This run uses the ASAP7 PDK with modified .lib files. The gates' delay, capacitance and power values were changed, so the results differ from those of the original ASAP7. The other PDK files (.lef, .gds, wire RC) are unchanged.

### src/rtl/bullet_pkg.sv
// ---------------------------------------------------------------------------
// bullet_pkg
// Shared types and default constants for the player bullet pool.
//   coord_t   : one screen coordinate at the default width
//   bullet_t  : one pool slot {active, x, y}
//   DEF_*     : default geometry and motion constants used as parameter
//               defaults by bullet_pool
// ---------------------------------------------------------------------------
package bullet_pkg;

    localparam int DEF_COORD_W        = 10;
    localparam int DEF_BULLET_STEP    = 4;
    localparam int DEF_BULLET_W       = 2;
    localparam int DEF_BULLET_H       = 6;
    localparam int DEF_COOLDOWN_TICKS = 8;

    typedef logic [DEF_COORD_W-1:0] coord_t;

    typedef struct packed {
        logic   active;
        coord_t x;
        coord_t y;
    } bullet_t;

endpackage

### src/rtl/bullet_pool_edge_detect.sv
// ---------------------------------------------------------------------------
// edge_detect
// Registers a level and reports its single-cycle rise, fall and toggle
// pulses relative to the previous clock.
//   clk_i    : system clock
//   rst_ni   : synchronous active-low reset; pulses are held low while
//              asserted
//   level_i  : level to watch
//   rise_o   : level went 0 -> 1
//   fall_o   : level went 1 -> 0
//   toggle_o : level changed in either direction
// ---------------------------------------------------------------------------
module edge_detect (
    input  logic clk_i,
    input  logic rst_ni,
    input  logic level_i,
    output logic rise_o,
    output logic fall_o,
    output logic toggle_o
);

    logic level_q;

    // The register simply tracks the input, reset included: loading the live
    // level during reset means nothing looks like an edge once reset drops.
    always_ff @(posedge clk_i) begin
        level_q <= level_i;
    end

    assign rise_o   = rst_ni &  level_i & ~level_q;
    assign fall_o   = rst_ni & ~level_i &  level_q;
    assign toggle_o = rst_ni & (level_i ^ level_q);

endmodule

### src/rtl/bullet_pool.sv
// ---------------------------------------------------------------------------
// bullet_pool
// Fixed pool of player bullets. Every toggle of bullet_update_i moves live
// bullets up by BULLET_STEP (expiring them near the top row), each fire
// press spawns a bullet at the player position in the lowest free slot, and
// a registered per-pixel hit flag is produced for the renderer.
//
// Optional feature: define BULLET_POOL_COOLDOWN_EN to enforce at least
// COOLDOWN_TICKS move ticks between spawns.
//
// Ports:
//   clk_i, rst_ni        : clock, synchronous active-low reset
//   bullet_update_i      : toggle-rate move signal (each transition = tick)
//   fire_i               : fire button level
//   player_x_i/_y_i      : spawn position
//   pixel_x_i/_y_i       : renderer pixel being queried
//   bullet_pixel_o       : registered hit flag for last cycle's pixel
//   active_o             : per-slot live flags
//   count_o              : number of live slots
//   fire_ack_o           : pulse, a bullet was spawned
//   fire_drop_o          : pulse, a fire press was rejected
// ---------------------------------------------------------------------------
module bullet_pool
    import bullet_pkg::*;
#(
    parameter int MAX_BULLETS    = 4,
    parameter int COORD_W        = DEF_COORD_W,
    parameter int BULLET_STEP    = DEF_BULLET_STEP,
    parameter int BULLET_W       = DEF_BULLET_W,
    parameter int BULLET_H       = DEF_BULLET_H,
    parameter int Y_TOP          = 0,
    parameter int COOLDOWN_TICKS = DEF_COOLDOWN_TICKS
) (
    input  logic                               clk_i,
    input  logic                               rst_ni,
    input  logic                               bullet_update_i,
    input  logic                               fire_i,
    input  logic [COORD_W-1:0]                 player_x_i,
    input  logic [COORD_W-1:0]                 player_y_i,
    input  logic [COORD_W-1:0]                 pixel_x_i,
    input  logic [COORD_W-1:0]                 pixel_y_i,
    output logic                               bullet_pixel_o,
    output logic [MAX_BULLETS-1:0]             active_o,
    output logic [$clog2(MAX_BULLETS+1)-1:0]   count_o,
    output logic                               fire_ack_o,
    output logic                               fire_drop_o
);

    localparam int CNT_W = $clog2(MAX_BULLETS + 1);
    localparam int IDX_W = (MAX_BULLETS > 1) ? $clog2(MAX_BULLETS) : 1;

    // Widened constants so comparisons and box edges never wrap.
    localparam logic [COORD_W:0] EXPIRE_LIM = (COORD_W+1)'(Y_TOP + BULLET_STEP);
    localparam logic [COORD_W:0] BOX_W      = (COORD_W+1)'(BULLET_W);
    localparam logic [COORD_W:0] BOX_H      = (COORD_W+1)'(BULLET_H);

    logic [MAX_BULLETS-1:0] active_q, active_d;
    logic [COORD_W-1:0]     x_q [MAX_BULLETS];
    logic [COORD_W-1:0]     y_q [MAX_BULLETS];
    logic [COORD_W-1:0]     x_d [MAX_BULLETS];
    logic [COORD_W-1:0]     y_d [MAX_BULLETS];

    logic             tick, fire_ev, spawn, cd_ready, have_free, hit;
    logic [IDX_W-1:0] free_idx;
    logic             upd_rise_unused, upd_fall_unused;
    logic             fire_fall_unused, fire_toggle_unused;

    edge_detect u_upd_edge (
        .clk_i    (clk_i),
        .rst_ni   (rst_ni),
        .level_i  (bullet_update_i),
        .rise_o   (upd_rise_unused),
        .fall_o   (upd_fall_unused),
        .toggle_o (tick)
    );

    edge_detect u_fire_edge (
        .clk_i    (clk_i),
        .rst_ni   (rst_ni),
        .level_i  (fire_i),
        .rise_o   (fire_ev),
        .fall_o   (fire_fall_unused),
        .toggle_o (fire_toggle_unused)
    );

`ifdef BULLET_POOL_COOLDOWN_EN
    localparam int CD_W = ($clog2(COOLDOWN_TICKS + 1) > 0) ? $clog2(COOLDOWN_TICKS + 1) : 1;

    logic [CD_W-1:0] cd_q;

    assign cd_ready = (cd_q == '0);

    // Reloaded on every spawn; otherwise counts ticks down to zero and stays.
    always_ff @(posedge clk_i) begin
        if (!rst_ni) begin
            cd_q <= '0;
        end else if (spawn) begin
            cd_q <= CD_W'(COOLDOWN_TICKS);
        end else if (tick && !cd_ready) begin
            cd_q <= cd_q - 1'b1;
        end
    end
`else
    // Without the cooldown every press is eligible.
    assign cd_ready = (COOLDOWN_TICKS >= 0);
`endif

    // Lowest free slot, judged on the registered flags so that a slot
    // expiring in this very cycle is not handed out until the next one.
    always_comb begin
        have_free = 1'b0;
        free_idx  = '0;
        for (int i = MAX_BULLETS - 1; i >= 0; i--) begin
            if (!active_q[i]) begin
                have_free = 1'b1;
                free_idx  = IDX_W'(i);
            end
        end
    end

    assign spawn = fire_ev & have_free & cd_ready;

    // Move or expire first, then place the new bullet at the unmoved spawn
    // position.
    always_comb begin
        active_d = active_q;
        x_d      = x_q;
        y_d      = y_q;
        for (int i = 0; i < MAX_BULLETS; i++) begin
            if (tick && active_q[i]) begin
                if ({1'b0, y_q[i]} < EXPIRE_LIM) begin
                    active_d[i] = 1'b0;
                    x_d[i]      = '0;
                    y_d[i]      = '0;
                end else begin
                    y_d[i] = y_q[i] - COORD_W'(BULLET_STEP);
                end
            end
            if (spawn && (free_idx == IDX_W'(i))) begin
                active_d[i] = 1'b1;
                x_d[i]      = player_x_i;
                y_d[i]      = player_y_i;
            end
        end
    end

    // Box test against the registered slots, done one bit wider than a
    // coordinate so boxes at the screen edge do not wrap.
    always_comb begin
        hit = 1'b0;
        for (int i = 0; i < MAX_BULLETS; i++) begin
            if (active_q[i] &&
                ({1'b0, pixel_x_i} >= {1'b0, x_q[i]}) &&
                ({1'b0, pixel_x_i} <  ({1'b0, x_q[i]} + BOX_W)) &&
                ({1'b0, pixel_y_i} >= {1'b0, y_q[i]}) &&
                ({1'b0, pixel_y_i} <  ({1'b0, y_q[i]} + BOX_H))) begin
                hit = 1'b1;
            end
        end
    end

    always_comb begin
        count_o = '0;
        for (int i = 0; i < MAX_BULLETS; i++) begin
            count_o = count_o + CNT_W'(active_q[i]);
        end
    end

    // Slot storage and the registered pulses / pixel flag.
    always_ff @(posedge clk_i) begin
        if (!rst_ni) begin
            active_q       <= '0;
            bullet_pixel_o <= 1'b0;
            fire_ack_o     <= 1'b0;
            fire_drop_o    <= 1'b0;
            for (int i = 0; i < MAX_BULLETS; i++) begin
                x_q[i] <= '0;
                y_q[i] <= '0;
            end
        end else begin
            active_q       <= active_d;
            bullet_pixel_o <= hit;
            fire_ack_o     <= spawn;
            fire_drop_o    <= fire_ev & ~spawn;
            for (int i = 0; i < MAX_BULLETS; i++) begin
                x_q[i] <= x_d[i];
                y_q[i] <= y_d[i];
            end
        end
    end

    assign active_o = active_q;

endmodule

### config.mk
export PLATFORM = asap7
export DESIGN_NAME = bullet_pool
export DESIGN_NICKNAME = d
export VERILOG_FILES = /design/src/rtl/bullet_pkg.sv /design/src/rtl/bullet_pool_edge_detect.sv /design/src/rtl/bullet_pool.sv
export SDC_FILE = /design/constraint.sdc
export NUM_CORES = 1
export LEC_CHECK = 0
export ABC_AREA = 1
export BC_NLDM_LIB_FILES = /design/modified/asap7sc7p5t_AO_RVT_FF_nldm_211120.lib /design/modified/asap7sc7p5t_INVBUF_RVT_FF_nldm_220122.lib /design/modified/asap7sc7p5t_OA_RVT_FF_nldm_211120.lib /design/modified/asap7sc7p5t_SIMPLE_RVT_FF_nldm_211120.lib /design/modified/asap7sc7p5t_SEQ_RVT_FF_nldm_220123.lib
export BUFFER_PORTS_ARGS = -buffer_cell BUFx3_ASAP7_75t_R
export CAP_MARGIN = 20
export CORE_MARGIN = 1
export CORE_UTILIZATION = 35
export CORNER = BC
export CTS_BUF_LIST = BUFx4_ASAP7_75t_R BUFx8_ASAP7_75t_R BUFx16f_ASAP7_75t_R
export CTS_CLUSTER_DIAMETER = 15
export DETAILED_ROUTE_END_ITERATION = 7
export PLACE_DENSITY = 0.58
export SLEW_MARGIN = 30
export SYNTH_ARGS = -nofsm -noshare
export SYNTH_HDL_FRONTEND = slang
export SYNTH_SLANG_ARGS = --single-unit
export TNS_END_PERCENT = 5
### constraint.sdc
# times in ps, capacitances in fF
create_clock -name clk_i -period 290 [get_ports clk_i]
set_input_delay 14.5 -clock clk_i [delete_from_list [all_inputs] [get_ports clk_i]]
set_output_delay 14.5 -clock clk_i [all_outputs]
set_load 2 [all_outputs]
### asap7_excerpts/config.mk
# Excerpt of asap7/config.mk
# The design's config.mk overrides what is set with ?=.
export DONT_USE_CELLS          = *x1p*_ASAP7* *xp*_ASAP7*
export DONT_USE_CELLS          += SDF* ICG*
export PLACE_DENSITY ?= 0.60
export MIN_ROUTING_LAYER       ?= M2
export MIN_CLK_ROUTING_LAYER   ?= M4
export MAX_ROUTING_LAYER       ?= M7
### asap7_excerpts/tech.lef
# Excerpt of asap7/lef/asap7_tech_1x_201209.lef
LAYER M2
  TYPE ROUTING ;
  DIRECTION HORIZONTAL ;
  WIDTH 0.018 ;
  PITCH 0.045 0.036 ;
END M2
LAYER M3
  TYPE ROUTING ;
  DIRECTION VERTICAL ;
  PITCH 0.036 ;
  WIDTH 0.018 ;
END M3
LAYER M4
  TYPE ROUTING ;
  DIRECTION HORIZONTAL ;
  PITCH 0.048 ;
  WIDTH 0.024 ;
END M4
LAYER M5
  TYPE ROUTING ;
  DIRECTION VERTICAL ;
  PITCH 0.048 ;
  WIDTH 0.024 ;
END M5
LAYER M6
  TYPE ROUTING ;
  DIRECTION HORIZONTAL ;
  PITCH 0.064 ;
  WIDTH 0.032 ;
END M6
LAYER M7
  TYPE ROUTING ;
  DIRECTION VERTICAL ;
  PITCH 0.064 ;
  WIDTH 0.032 ;
  TYPE ROUTING ;
  DIRECTION VERTICAL ;
END M7
# Excerpt of asap7/lef/asap7sc7p5t_28_R_1x_220121a.lef
SITE asap7sc7p5t
  CLASS CORE ;
  SIZE 0.054 BY 0.270 ;
END asap7sc7p5t
### asap7_excerpts/setRC.tcl
# Excerpt of asap7/setRC.tcl
# Resistance in kohm and capacitance in fF, per um of wire. Final timing uses extracted values instead.
set_layer_rc -layer M2 -resistance 4.62311E-02 -capacitance 1.84542E-01
set_layer_rc -layer M3 -resistance 3.63251E-02 -capacitance 1.53955E-01
set_layer_rc -layer M4 -resistance 2.03083E-02 -capacitance 1.89434E-01
set_layer_rc -layer M5 -resistance 1.93005E-02 -capacitance 1.71593E-01
set_layer_rc -layer M6 -resistance 1.18619E-02 -capacitance 1.76146E-01
set_layer_rc -layer M7 -resistance 1.25311E-02 -capacitance 1.47030E-01
set_wire_rc -signal -resistance 3.23151E-02 -capacitance 1.73323E-01
set_wire_rc -clock -resistance 5.13971E-02 -capacitance 1.44549E-01
### asap7_excerpts/modified/cells.lib
/* modified .lib: these are not the original PDK's values */
/* Excerpt of the modified library that the flow read. Cells: for some kinds of gate, the type with
   the most total area after synthesis. Some cells of the worst setup path after synthesis are
   included. Some of that path's arcs have their delay table, with only the index points near the
   path's slews and loads. Where several tables fit an arc's edges, the slowest sets its delay;
   tables that set no delay on this path are left out. The other tables are samples, cut to their
   first index points. Units and nominal conditions, the same in each file, are given once.
   Everything else is left out. */
/* /design/modified/asap7sc7p5t_AO_RVT_FF_nldm_211120.lib (modified) */
library (asap7sc7p5t_AO_RVT_FF_nldm_211120) {
  delay_model : table_lookup;
  capacitive_load_unit (1,ff);
  leakage_power_unit : "1pW";
  time_unit : "1ps";
  voltage_unit : "1V";
  nom_voltage : 0.77;
  lu_table_template (delay_template_7x7_x1) {
    variable_1 : input_net_transition;
    variable_2 : total_output_net_capacitance;
  }
  cell (AO21x1_ASAP7_75t_R) {
    area : 0.08748;
    pin (Y) {
      direction : output;
      function : "(A1 * A2) + (B)";
      max_capacitance : 46.08;
      timing () {
        related_pin : "B";
        timing_sense : positive_unate;
        timing_type : combinational;
        when : "(!A1 * A2)";
        cell_rise (delay_template_7x7_x1) {
          index_1 ("5, 10, 20");
          index_2 ("0.72, 1.44");
          values ( \
            "8.99841, 10.8556", \
            "10.2937, 12.1264", \
            "12.1394, 14.01" \
          );
        }
      }
    }
    pin (A1) {
      direction : input;
      capacitance : 0.527007;
      rise_capacitance : 0.527007;
      fall_capacitance : 0.519857;
    }
    pin (A2) {
      direction : input;
      capacitance : 0.539047;
      rise_capacitance : 0.539047;
      fall_capacitance : 0.538901;
    }
    pin (B) {
      direction : input;
      capacitance : 0.539294;
      rise_capacitance : 0.532795;
      fall_capacitance : 0.539294;
    }
  }
  cell (AOI21x1_ASAP7_75t_R) {
    area : 0.11664;
    leakage_power () {
      value : 100.991;
    }
    pin (Y) {
      direction : output;
      function : "(!A1 * !B) + (!A2 * !B)";
      max_capacitance : 23.04;
    }
    pin (A1) {
      direction : input;
      capacitance : 1.05382;
      rise_capacitance : 1.03979;
      fall_capacitance : 1.05382;
    }
    pin (A2) {
      direction : input;
      capacitance : 0.926304;
      rise_capacitance : 0.925514;
      fall_capacitance : 0.926304;
    }
    pin (B) {
      direction : input;
      capacitance : 1.05538;
      rise_capacitance : 1.05538;
      fall_capacitance : 1.05326;
    }
  }
}
/* /design/modified/asap7sc7p5t_INVBUF_RVT_FF_nldm_220122.lib (modified) */
library (asap7sc7p5t_INVBUF_RVT_FF_nldm_211120) {
  lu_table_template (delay_template_7x7_x1) {
    variable_1 : input_net_transition;
    variable_2 : total_output_net_capacitance;
  }
  cell (BUFx2_ASAP7_75t_R) {
    area : 0.0729;
    leakage_power () {
      value : 138.296;
    }
    pin (Y) {
      direction : output;
      function : "A";
      max_capacitance : 92.16;
    }
    pin (A) {
      direction : input;
      capacitance : 0.467404;
      rise_capacitance : 0.467404;
      fall_capacitance : 0.467132;
    }
  }
  cell (BUFx3_ASAP7_75t_R) {
    area : 0.08748;
    pin (Y) {
      direction : output;
      function : "A";
      max_capacitance : 92.16;
      timing () {
        related_pin : "A";
        timing_sense : positive_unate;
        timing_type : combinational;
        cell_rise (delay_template_7x7_x1) {
          index_1 ("5, 10, 20");
          index_2 ("5.76, 11.52");
          values ( \
            "21.8275, 29.0023", \
            "23.8469, 31.0115", \
            "27.5324, 34.639" \
          );
        }
      }
    }
    pin (A) {
      direction : input;
      capacitance : 0.561746;
      rise_capacitance : 0.561626;
      fall_capacitance : 0.561746;
    }
  }
  cell (INVx1_ASAP7_75t_R) {
    area : 0.04374;
    leakage_power () {
      value : 36.204;
    }
    pin (Y) {
      direction : output;
      function : "!A";
      max_capacitance : 46.08;
      timing () {
        related_pin : "A";
        timing_sense : negative_unate;
        timing_type : combinational;
        cell_fall (delay_template_7x7_x1) {
          index_1 ("10, 20");
          index_2 ("0.72, 1.44, 2.88");
          values ( \
            "4.66924, 6.27, 8.98206", \
            "5.87871, 8.02656, 11.3435" \
          );
        }
      }
    }
    pin (A) {
      direction : input;
      capacitance : 0.629019;
      rise_capacitance : 0.628984;
      fall_capacitance : 0.629019;
    }
  }
}
/* /design/modified/asap7sc7p5t_OA_RVT_FF_nldm_211120.lib (modified) */
library (asap7sc7p5t_OA_RVT_FF_nldm_211120) {
  lu_table_template (delay_template_7x7_x1) {
    variable_1 : input_net_transition;
    variable_2 : total_output_net_capacitance;
  }
  cell (OAI21x1_ASAP7_75t_R) {
    area : 0.11664;
    leakage_power () {
      value : 138.278;
    }
    pin (Y) {
      direction : output;
      function : "(!A1 * !A2) + (!B)";
      max_capacitance : 46.08;
      timing () {
        related_pin : "A1";
        timing_sense : negative_unate;
        timing_type : combinational;
        cell_rise (delay_template_7x7_x1) {
          index_1 ("5, 10");
          index_2 ("0.72, 1.44, 2.88");
          values ( \
            "5.87056, 7.34583, 10.2002", \
            "7.02973, 8.48186, 11.3449" \
          );
        }
      }
    }
    pin (A1) {
      direction : input;
      capacitance : 1.27639;
      rise_capacitance : 1.27639;
      fall_capacitance : 1.26167;
    }
    pin (A2) {
      direction : input;
      capacitance : 1.11129;
      rise_capacitance : 1.10994;
      fall_capacitance : 1.11129;
    }
    pin (B) {
      direction : input;
      capacitance : 1.42026;
      rise_capacitance : 1.41962;
      fall_capacitance : 1.42026;
    }
  }
}
/* /design/modified/asap7sc7p5t_SIMPLE_RVT_FF_nldm_211120.lib (modified) */
library (asap7sc7p5t_SIMPLE_RVT_FF_nldm_250407) {
  lu_table_template (delay_template_7x7) {
    variable_1 : input_net_transition;
    variable_2 : total_output_net_capacitance;
  }
  power_lut_template (power_template_7x7) {
    variable_1 : input_transition_time;
    variable_2 : total_output_net_capacitance;
  }
  cell (AND2x2_ASAP7_75t_R) {
    area : 0.08748;
    cell_leakage_power : 122.462;
    leakage_power () {
      value : 122.462;
    }
    pin (Y) {
      direction : output;
      function : "(A * B)";
      max_capacitance : 92.16;
    }
    pin (A) {
      direction : input;
      capacitance : 0.446766;
      rise_capacitance : 0.446766;
      fall_capacitance : 0.437846;
    }
    pin (B) {
      direction : input;
      capacitance : 0.455839;
      rise_capacitance : 0.45515;
      fall_capacitance : 0.455839;
    }
  }
  cell (AND3x1_ASAP7_75t_R) {
    area : 0.08748;
    pin (Y) {
      direction : output;
      function : "(A * B * C)";
      max_capacitance : 46.08;
      timing () {
        related_pin : "A";
        timing_sense : positive_unate;
        timing_type : combinational;
        cell_rise (delay_template_7x7) {
          index_1 ("20, 40, 80");
          index_2 ("2.88, 5.76");
          values ( \
            "25.0251, 32.4669", \
            "28.3305, 35.9229", \
            "32.807, 40.3759" \
          );
        }
      }
    }
    pin (A) {
      direction : input;
      capacitance : 0.516124;
      rise_capacitance : 0.515413;
      fall_capacitance : 0.516124;
    }
    pin (B) {
      direction : input;
      capacitance : 0.483833;
      rise_capacitance : 0.483833;
      fall_capacitance : 0.475008;
    }
    pin (C) {
      direction : input;
      capacitance : 0.509879;
      rise_capacitance : 0.509879;
      fall_capacitance : 0.500448;
    }
  }
  cell (MAJx2_ASAP7_75t_R) {
    area : 0.13122;
    cell_leakage_power : 174.746;
    leakage_power () {
      value : 174.746;
    }
    pin (Y) {
      direction : output;
      function : "(A * B) + (A * C) + (B * C)";
      max_capacitance : 92.16;
      timing () {
        related_pin : "A";
        timing_sense : positive_unate;
        timing_type : combinational;
        cell_rise (delay_template_7x7) {
          index_1 ("5, 10, 20");
          index_2 ("1.44, 2.88");
          values ( \
            "15.9085, 18.3698", \
            "17.2911, 19.7486", \
            "20.0262, 22.4763" \
          );
        }
      }
    }
    pin (A) {
      direction : input;
      capacitance : 0.706295;
      rise_capacitance : 0.706295;
      fall_capacitance : 0.705968;
    }
    pin (B) {
      direction : input;
      capacitance : 1.33825;
      rise_capacitance : 1.32643;
      fall_capacitance : 1.33825;
    }
    pin (C) {
      direction : input;
      capacitance : 1.15245;
      rise_capacitance : 1.14973;
      fall_capacitance : 1.15245;
    }
  }
  cell (NAND2x1_ASAP7_75t_R) {
    area : 0.08748;
    cell_leakage_power : 146.046;
    leakage_power () {
      value : 146.046;
    }
    pin (Y) {
      direction : output;
      function : "(!A) + (!B)";
      max_capacitance : 46.08;
      timing () {
        related_pin : "A";
        timing_sense : negative_unate;
        timing_type : combinational;
        cell_rise (delay_template_7x7) {
          index_1 ("5, 10");
          index_2 ("0.72, 1.44, 2.88");
          values ( \
            "6.4366, 8.09848, 11.3289", \
            "7.797, 9.46881, 12.7212" \
          );
        }
      }
      internal_power () {
        related_pin : "B";
        rise_power (power_template_7x7) {
          index_1 ("5, 10, 20");
          index_2 ("0.72, 1.44, 2.88");
          values ( \
            "0.473955, 0.518186, 0.558657", \
            "0.432275, 0.47065, 0.515286", \
            "0.41754, 0.440497, 0.471296" \
          );
        }
      }
    }
    pin (A) {
      direction : input;
      capacitance : 0.949502;
      rise_capacitance : 0.949502;
      fall_capacitance : 0.919873;
    }
    pin (B) {
      direction : input;
      capacitance : 0.950884;
      rise_capacitance : 0.949467;
      fall_capacitance : 0.950884;
    }
  }
  cell (NOR2x1_ASAP7_75t_R) {
    area : 0.08748;
    cell_leakage_power : 61.011;
    leakage_power () {
      value : 61.011;
    }
    pin (Y) {
      direction : output;
      function : "(!A * !B)";
      max_capacitance : 46.08;
      timing () {
        related_pin : "B";
        timing_sense : negative_unate;
        timing_type : combinational;
        cell_rise (delay_template_7x7) {
          index_1 ("10, 20, 40");
          index_2 ("2.88, 5.76, 11.52");
          values ( \
            "12.451, 19.46, 33.3378", \
            "15.3863, 22.4301, 36.3353", \
            "19.6809, 28.2847, 42.4089" \
          );
        }
      }
      internal_power () {
        related_pin : "B";
        rise_power (power_template_7x7) {
          index_1 ("5, 10");
          index_2 ("0.72, 1.44, 2.88");
          values ( \
            "0.594433, 0.60817, 0.619219", \
            "0.579159, 0.590551, 0.605565" \
          );
        }
      }
    }
    pin (A) {
      direction : input;
      capacitance : 0.784397;
      rise_capacitance : 0.75798;
      fall_capacitance : 0.784397;
    }
    pin (B) {
      direction : input;
      capacitance : 0.795017;
      rise_capacitance : 0.795017;
      fall_capacitance : 0.793606;
    }
  }
  cell (OR2x2_ASAP7_75t_R) {
    area : 0.08748;
    cell_leakage_power : 115.343;
    leakage_power () {
      value : 115.343;
    }
    pin (Y) {
      direction : output;
      function : "(A) + (B)";
      max_capacitance : 92.16;
      timing () {
        related_pin : "A";
        timing_sense : positive_unate;
        timing_type : combinational;
        cell_rise (delay_template_7x7) {
          index_1 ("5, 10, 20");
          index_2 ("1.44, 2.88");
          values ( \
            "18.9973, 22.1299", \
            "21.0731, 24.1975", \
            "24.9852, 28.1096" \
          );
        }
      }
    }
    pin (A) {
      direction : input;
      capacitance : 0.459295;
      rise_capacitance : 0.449209;
      fall_capacitance : 0.459295;
    }
    pin (B) {
      direction : input;
      capacitance : 0.457634;
      rise_capacitance : 0.457634;
      fall_capacitance : 0.457177;
    }
  }
  cell (XOR2x2_ASAP7_75t_R) {
    area : 0.16038;
    cell_leakage_power : 184.532;
    leakage_power () {
      value : 184.532;
    }
    pin (Y) {
      direction : output;
      function : "(A * !B) + (!A * B)";
      max_capacitance : 92.16;
      timing () {
        related_pin : "A";
        timing_sense : non_unate;
        timing_type : combinational;
        cell_rise (delay_template_7x7) {
          index_1 ("10, 20, 40, 80");
          index_2 ("1.44, 2.88, 5.76");
          values ( \
            "23.2145, 25.6613, 29.8191", \
            "25.6259, 28.0747, 32.2351", \
            "29.1914, 31.6209, 35.7706", \
            "34.4213, 36.8574, 41.0076" \
          );
        }
      }
    }
    pin (A) {
      direction : input;
      capacitance : 1.00578;
      rise_capacitance : 0.927906;
      fall_capacitance : 1.00578;
    }
    pin (B) {
      direction : input;
      capacitance : 1.09256;
      rise_capacitance : 1.09256;
      fall_capacitance : 1.08595;
    }
  }
}
/* /design/modified/asap7sc7p5t_SEQ_RVT_FF_nldm_220123.lib (modified) */
library (asap7sc7p5t_SEQ_RVT_FF_nldm_220123) {
  lu_table_template (delay_template_7x7) {
    variable_1 : input_net_transition;
    variable_2 : total_output_net_capacitance;
  }
  power_lut_template (passive_power_template_7x1) {
    variable_1 : input_transition_time;
  }
  cell (DFFHQNx1_ASAP7_75t_R) {
    area : 0.2916;
    leakage_power () {
      value : 156.726;
    }
    pin (QN) {
      direction : output;
      function : "IQN";
      max_capacitance : 46.08;
      timing () {
        related_pin : "CLK";
        timing_sense : non_unate;
        timing_type : rising_edge;
        cell_fall (delay_template_7x7) {
          index_1 ("5, 10");
          index_2 ("1.44, 2.88, 5.76");
          values ( \
            "28.6312, 33.2524, 40.3404", \
            "29.8537, 34.476, 41.5632" \
          );
        }
      }
    }
    pin (CLK) {
      direction : input;
      capacitance : 0.480249;
      rise_capacitance : 0.476053;
      fall_capacitance : 0.480249;
      internal_power () {
        when : "(!D * !QN)";
        fall_power (passive_power_template_7x1) {
          index_1 ("5, 10, 20");
          values ( \
            "1.38688, 1.37569, 1.36572" \
          );
        }
      }
    }
    pin (D) {
      direction : input;
      capacitance : 0.571642;
      rise_capacitance : 0.571642;
      fall_capacitance : 0.569716;
    }
    ff (IQN,IQNN) {
      clocked_on : "CLK";
      next_state : "!D";
    }
  }
}
(results with the modified .lib)
# --- The excerpt's cells in the synthesized netlist ---
synth_cell_usage:
  columns: ["cell_type", "count", "total_area_um2"]
  rows:
  - ["DFFHQNx1", 89, 25.952]
  - ["NAND2x1", 207, 18.108]
  - ["NOR2x1", 143, 12.510]
  - ["OAI21x1", 96, 11.197]
  - ["AOI21x1", 82, 9.564]
  - ["INVx1", 170, 7.436]
  - ["XOR2x2", 36, 5.774]
  - ["AND2x2", 51, 4.461]
  - ["BUFx2", 60, 4.374]
  - ["AO21x1", 45, 3.937]
  - ["AND3x1", 30, 2.624]
  - ["BUFx3", 9, 0.787]
  - ["MAJx2", 6, 0.787]
  - ["OR2x2", 2, 0.175]
  - ["other types (23)", 240, 32.601]
  - ["total", 1266, 140.289]

# --- Slew, load and delay along the worst setup path after synthesis ---
# No wires, ideal clock.
synth_path_start:
  kind: "register to register"
  launch_clk_at_ps: 0.0
synth_path_arcs:
  columns: ["cell_type", "arc", "edge_in_out", "input_slew_ps", "fanout", "output_load_fF", "arc_delay_ps"]
  rows:
  - ["DFFHQNx1", "CLK->QN", "rise->fall", 0.0, 4, 4.87, 36.9]
  - ["NOR2x1", "A->Y", "fall->rise", 27.2, 2, 1.14, 11.2]
  - ["INVx1", "A->Y", "rise->fall", 13.3, 3, 2.25, 8.5]
  - ["NOR2x1", "B->Y", "fall->rise", 11.0, 8, 3.69, 14.7]
  - ["AND2x2", "B->Y", "rise->rise", 23.7, 10, 4.80, 23.0]
  - ["AO21x1", "B->Y", "rise->rise", 17.1, 1, 0.56, 11.2]
  - ["BUFx3", "A->Y", "rise->rise", 6.2, 8, 6.07, 22.7]
  - ["AND3x1", "A->Y", "rise->rise", 20.6, 4, 3.00, 25.4]
  - ["XOR2x2", "A->Y", "rise->rise", 20.6, 1, 0.53, 24.2]
  - ["AO21x1", "A1->Y", "rise->rise", 6.0, 1, 0.45, 10.1]
  - ["AND2x2", "A->Y", "rise->rise", 5.7, 1, 0.57, 12.3]
synth_path_end:
  arrival_time_ps: 200.4
  required_ps: 278.0
  slack_ps: 77.7

(results with the modified .lib)
==> impl_metrics.tcl <==
set metrics [dict create \
    cap_violations 0 \
    multi_input_area_sq_um 100 \
    fin_area_sq_um 149 \
    cpLargestDelayFamily "adder cells" \
    initial_core_util 0.356 \
    p_total_mw 1.59 \
    post_drt_wl_per_cell_microns 2.17 \
    crit_path_end_kind "output port" \
    htree_levels 3 \
    layout_min_cycle_time_ps 249 \
    coreArea_sq_um 394 \
    path_cells "FAx1 > AND2x2 > XOR2x2 > BUFx3" \
    wl_m3_mm 1.63 \
    tns_ps 0 \
    dp.cells 1396 \
    finalWirelength_mm 3.18 \
    startpoint_type "register" \
    port_buffers 53 \
    cts_tree "done" \
    gr-usage-all-layers 0.0797 \
    relSlewSlack 0.565 \
    cp_num_buf_inv 1 \
    reg2reg_to "y_q[4]$_SDFFE_PN0P_" \
    n_antenna_cell 0 \
    finClkSkew_ps 4.88 \
    arrival_ps 234 \
    clk_pin_slew_ps 28 \
    gp_congestion 0.580 \
    synth.cell_area_sq_um 140 \
    rows 73 \
    cellPowerDensity_nw_per_um2 10700 \
    nNetsFinal 1359 \
    power_leakage_nw 137 \
    most-common-layout-cells "207 x NAND2x1, 170 x INVx1, 143 x NOR2x1" \
    grt_pass1_vias 9337 \
    worstPathRequired_ps 276 \
    reg2reg_slack_ps 50 \
    peakVddDrop_mv 3.44 \
    syn_area_per_cell_sq_um 0.111 \
    path_depth 4 \
    critPathSlowestCell "FAx1" \
    worst_skew_pair.late_latency_ps 68 \
    dr.pass1.iters 3 \
    first_iter_violations 132 \
    seqCellArea_sq_um 26.0 \
    r2r_cells 10 \
    fin_crit_sh 0.858 \
    power.share.sequential 0.574 \
    startpoint "active_o[3]$_SDFFE_PN0P_" \
    ant_nets 0 \
    layout_commonest_cell "NAND2x1" \
    drt-m2-wl_mm 1.33 \
    holdWs_ps 2.96 \
    max_stage_delay_ps 53 \
    yosysWarnings 1 \
    grt_pass1_wl_mm 4.93 \
    placed_cell_area_sq_um 143 \
    p_int_mw 1.24 \
    area_growth_pct 6.14 \
    clkPwrFrac 0.190 \
    grt_overflow_total 0 \
    avgViaCountPerCell 7.08 \
    numCtsBuffers 9 \
    via_count 10400 \
    reg2reg_from "active_o[1]$_SDFFE_PN0P_" \
    grt_max_degree 57 \
    min_path_type "input pin to register" \
    cts_post_setup_buffers_inserted 0 \
    setup_viol 0 \
    cts_sinks 89 \
    path_max_fanout 5 \
    async_reset_ff_frac 0 \
    die_w_microns 22.0 \
    power_switching_share 0.223 \
    max_freq_mhz 4020 \
    synthFlopType "DFFHQNx1" \
    drive_gt1_frac 0.232 \
    die_y_microns 22.0 \
    layoutNonFillerInstCount 1464 \
    die_area_sq_um 485 \
    nFillCells 2024 \
    synth_cells 1266 \
    finalHoldViolCount 0 \
    synth_seq_cells 89 \
    clk_path_buf_depth 2 \
    switchingPower_uw 356 \
    critPathKind "register to output port" \
    cts-root-buf "BUFx4" \
    syn-num-nets 1311 \
    num_io_pins 54 \
    wl_m4_microns 172 \
    combPwrFrac 0.236 \
    crit_end "count_o[1]" \
    tightest_slew_ps 139 \
    grt_setup_unrepaired "false" \
    ys_seq_area_frac 0.185 \
    remaining_drc_errors 0 \
    synth_cell_types 37 \
    status "finished clean" \
    slew_violations 0 \
    dp_hpwl_mm 2.56 \
]
[layout make-up]
cell class,instances,share of cell area
Multi-Input combinational cell,924,0.672
Sequential cell,89,0.174
Timing Repair Buffer,114,0.0618
Inverter,176,0.0523
Tap cell,146,0.0286
Clock buffer,13,0.0104
Clock inverter,2,0.000979
[registers in the layout, indices dropped and copies added, names as in the netlist]
name,flops
x_q,40
y_q,40
active_o,4
bullet_pixel_o,1
fire_ack_o,1
fire_drop_o,1
u_fire_edge.level_q,1
u_upd_edge.level_q,1
[worst reg2reg max path, delay by kind of cell (launching register included)]
family                 cells  stage delay [ps]
DFF                        1               44
AOI/OAI and AO/OA          2               27
and+or+nand+nor            6              133
buffers and inverters      2               28
[repair_timing]
item                                    in CTS  in global routing
endpoints found under the setup margin       0                  0
gates resized for setup                      0                  0
hold endpoints to repair                    87                  0
hold buffers                                53                  0
[worst min-delay path by stage]
stage	from	end	slack, ps	depth (start not counted)
final	pixel_y_i[6]	bullet_pixel_o$_SDFF_PN0_	3	8
after global routing	player_x_i[0]	x_q[30]$_SDFFE_PN0P_	0.6	5
after CTS	player_x_i[0]	x_q[30]$_SDFFE_PN0P_	2	5
after detailed placement	fire_i	u_fire_edge.level_q$_DFF_P_	22	1
after global placement	fire_i	u_fire_edge.level_q$_DFF_P_	21	1
after floorplan	fire_i	u_fire_edge.level_q$_DFF_P_	7	0
[synth_stat cells, types with 2 or more instances]
| master | n | share of area |
|---|---|---|
| INVx1 | 170 | 0.053 |
| AO21x1 | 45 | 0.028 |
| AND2x4 | 2 | 0.0021 |
| BUFx12f | 2 | 0.0037 |
| NOR3x1 | 12 | 0.014 |
| OA22x2 | 2 | 0.0021 |
| AOI22x1 | 38 | 0.039 |
| AO32x1 | 11 | 0.0091 |
| OR2x2 | 2 | 0.0012 |
| BUFx6f | 5 | 0.0052 |
| AND3x1 | 30 | 0.019 |
| AOI21x1 | 82 | 0.068 |
| NAND3x1 | 35 | 0.040 |
| MAJx2 | 6 | 0.0056 |
| INVx2 | 6 | 0.0025 |
| AND2x2 | 51 | 0.032 |
| OA21x2 | 43 | 0.031 |
| XOR2x2 | 36 | 0.041 |
| AND4x1 | 3 | 0.0022 |
| OAI22x1 | 6 | 0.0062 |
| NAND2x1 | 207 | 0.13 |
| NOR2x1 | 143 | 0.089 |
| BUFx2 | 60 | 0.031 |
| AND5x1 | 2 | 0.0017 |
| NAND2x2 | 3 | 0.0031 |
| AOI211x1 | 6 | 0.0075 |
| NOR2x2 | 9 | 0.0094 |
| XNOR2x2 | 11 | 0.013 |
| BUFx3 | 9 | 0.0056 |
| AO22x1 | 35 | 0.033 |
| OAI21x1 | 96 | 0.080 |
| OA211x2 | 5 | 0.0042 |
| DFFHQNx1 | 89 | 0.18 |
[power groups by stage]
stage	registers (mW)	clock network [mW]	logic [mW]
finish	0.915	0.303	0.377
global placement	0.951	0	0.359
global route	0.916	0.321	0.393
floorplan	0.940	0	0.326
CTS	0.915	0.309	0.378
detailed placement	0.951	0	0.361
[metal layers]
metal,track usage,part of all wire
M3,0.170,0.51
M4,0.0126,0.054
M2,0.189,0.42
M7,0,0
M5,0.0112,0.014
M6,0,0
[kinds of logic (layout without fill, tap and decap cells)]
family                     Yosys count  after routing  synth area share
and+or+nand+nor                    500            500             0.343
adders and majority gates            7              7           0.00707
AOI/OAI and AO/OA                  370            370             0.309
buffers and inverters              253            305             0.102
xor gates and xnor gates            47             47            0.0537
DFF                                 89             89             0.185
[metrics by stage]
stage	util	worst slack, ps
final	0.378	41.2
after global routing	0.378	26.5
after CTS	0.378	30.9
after detailed placement	0.364	53.0
after global placement	0.364	54.1
after floorplan	-	77.7
Power figures use the tool's default switching activity.
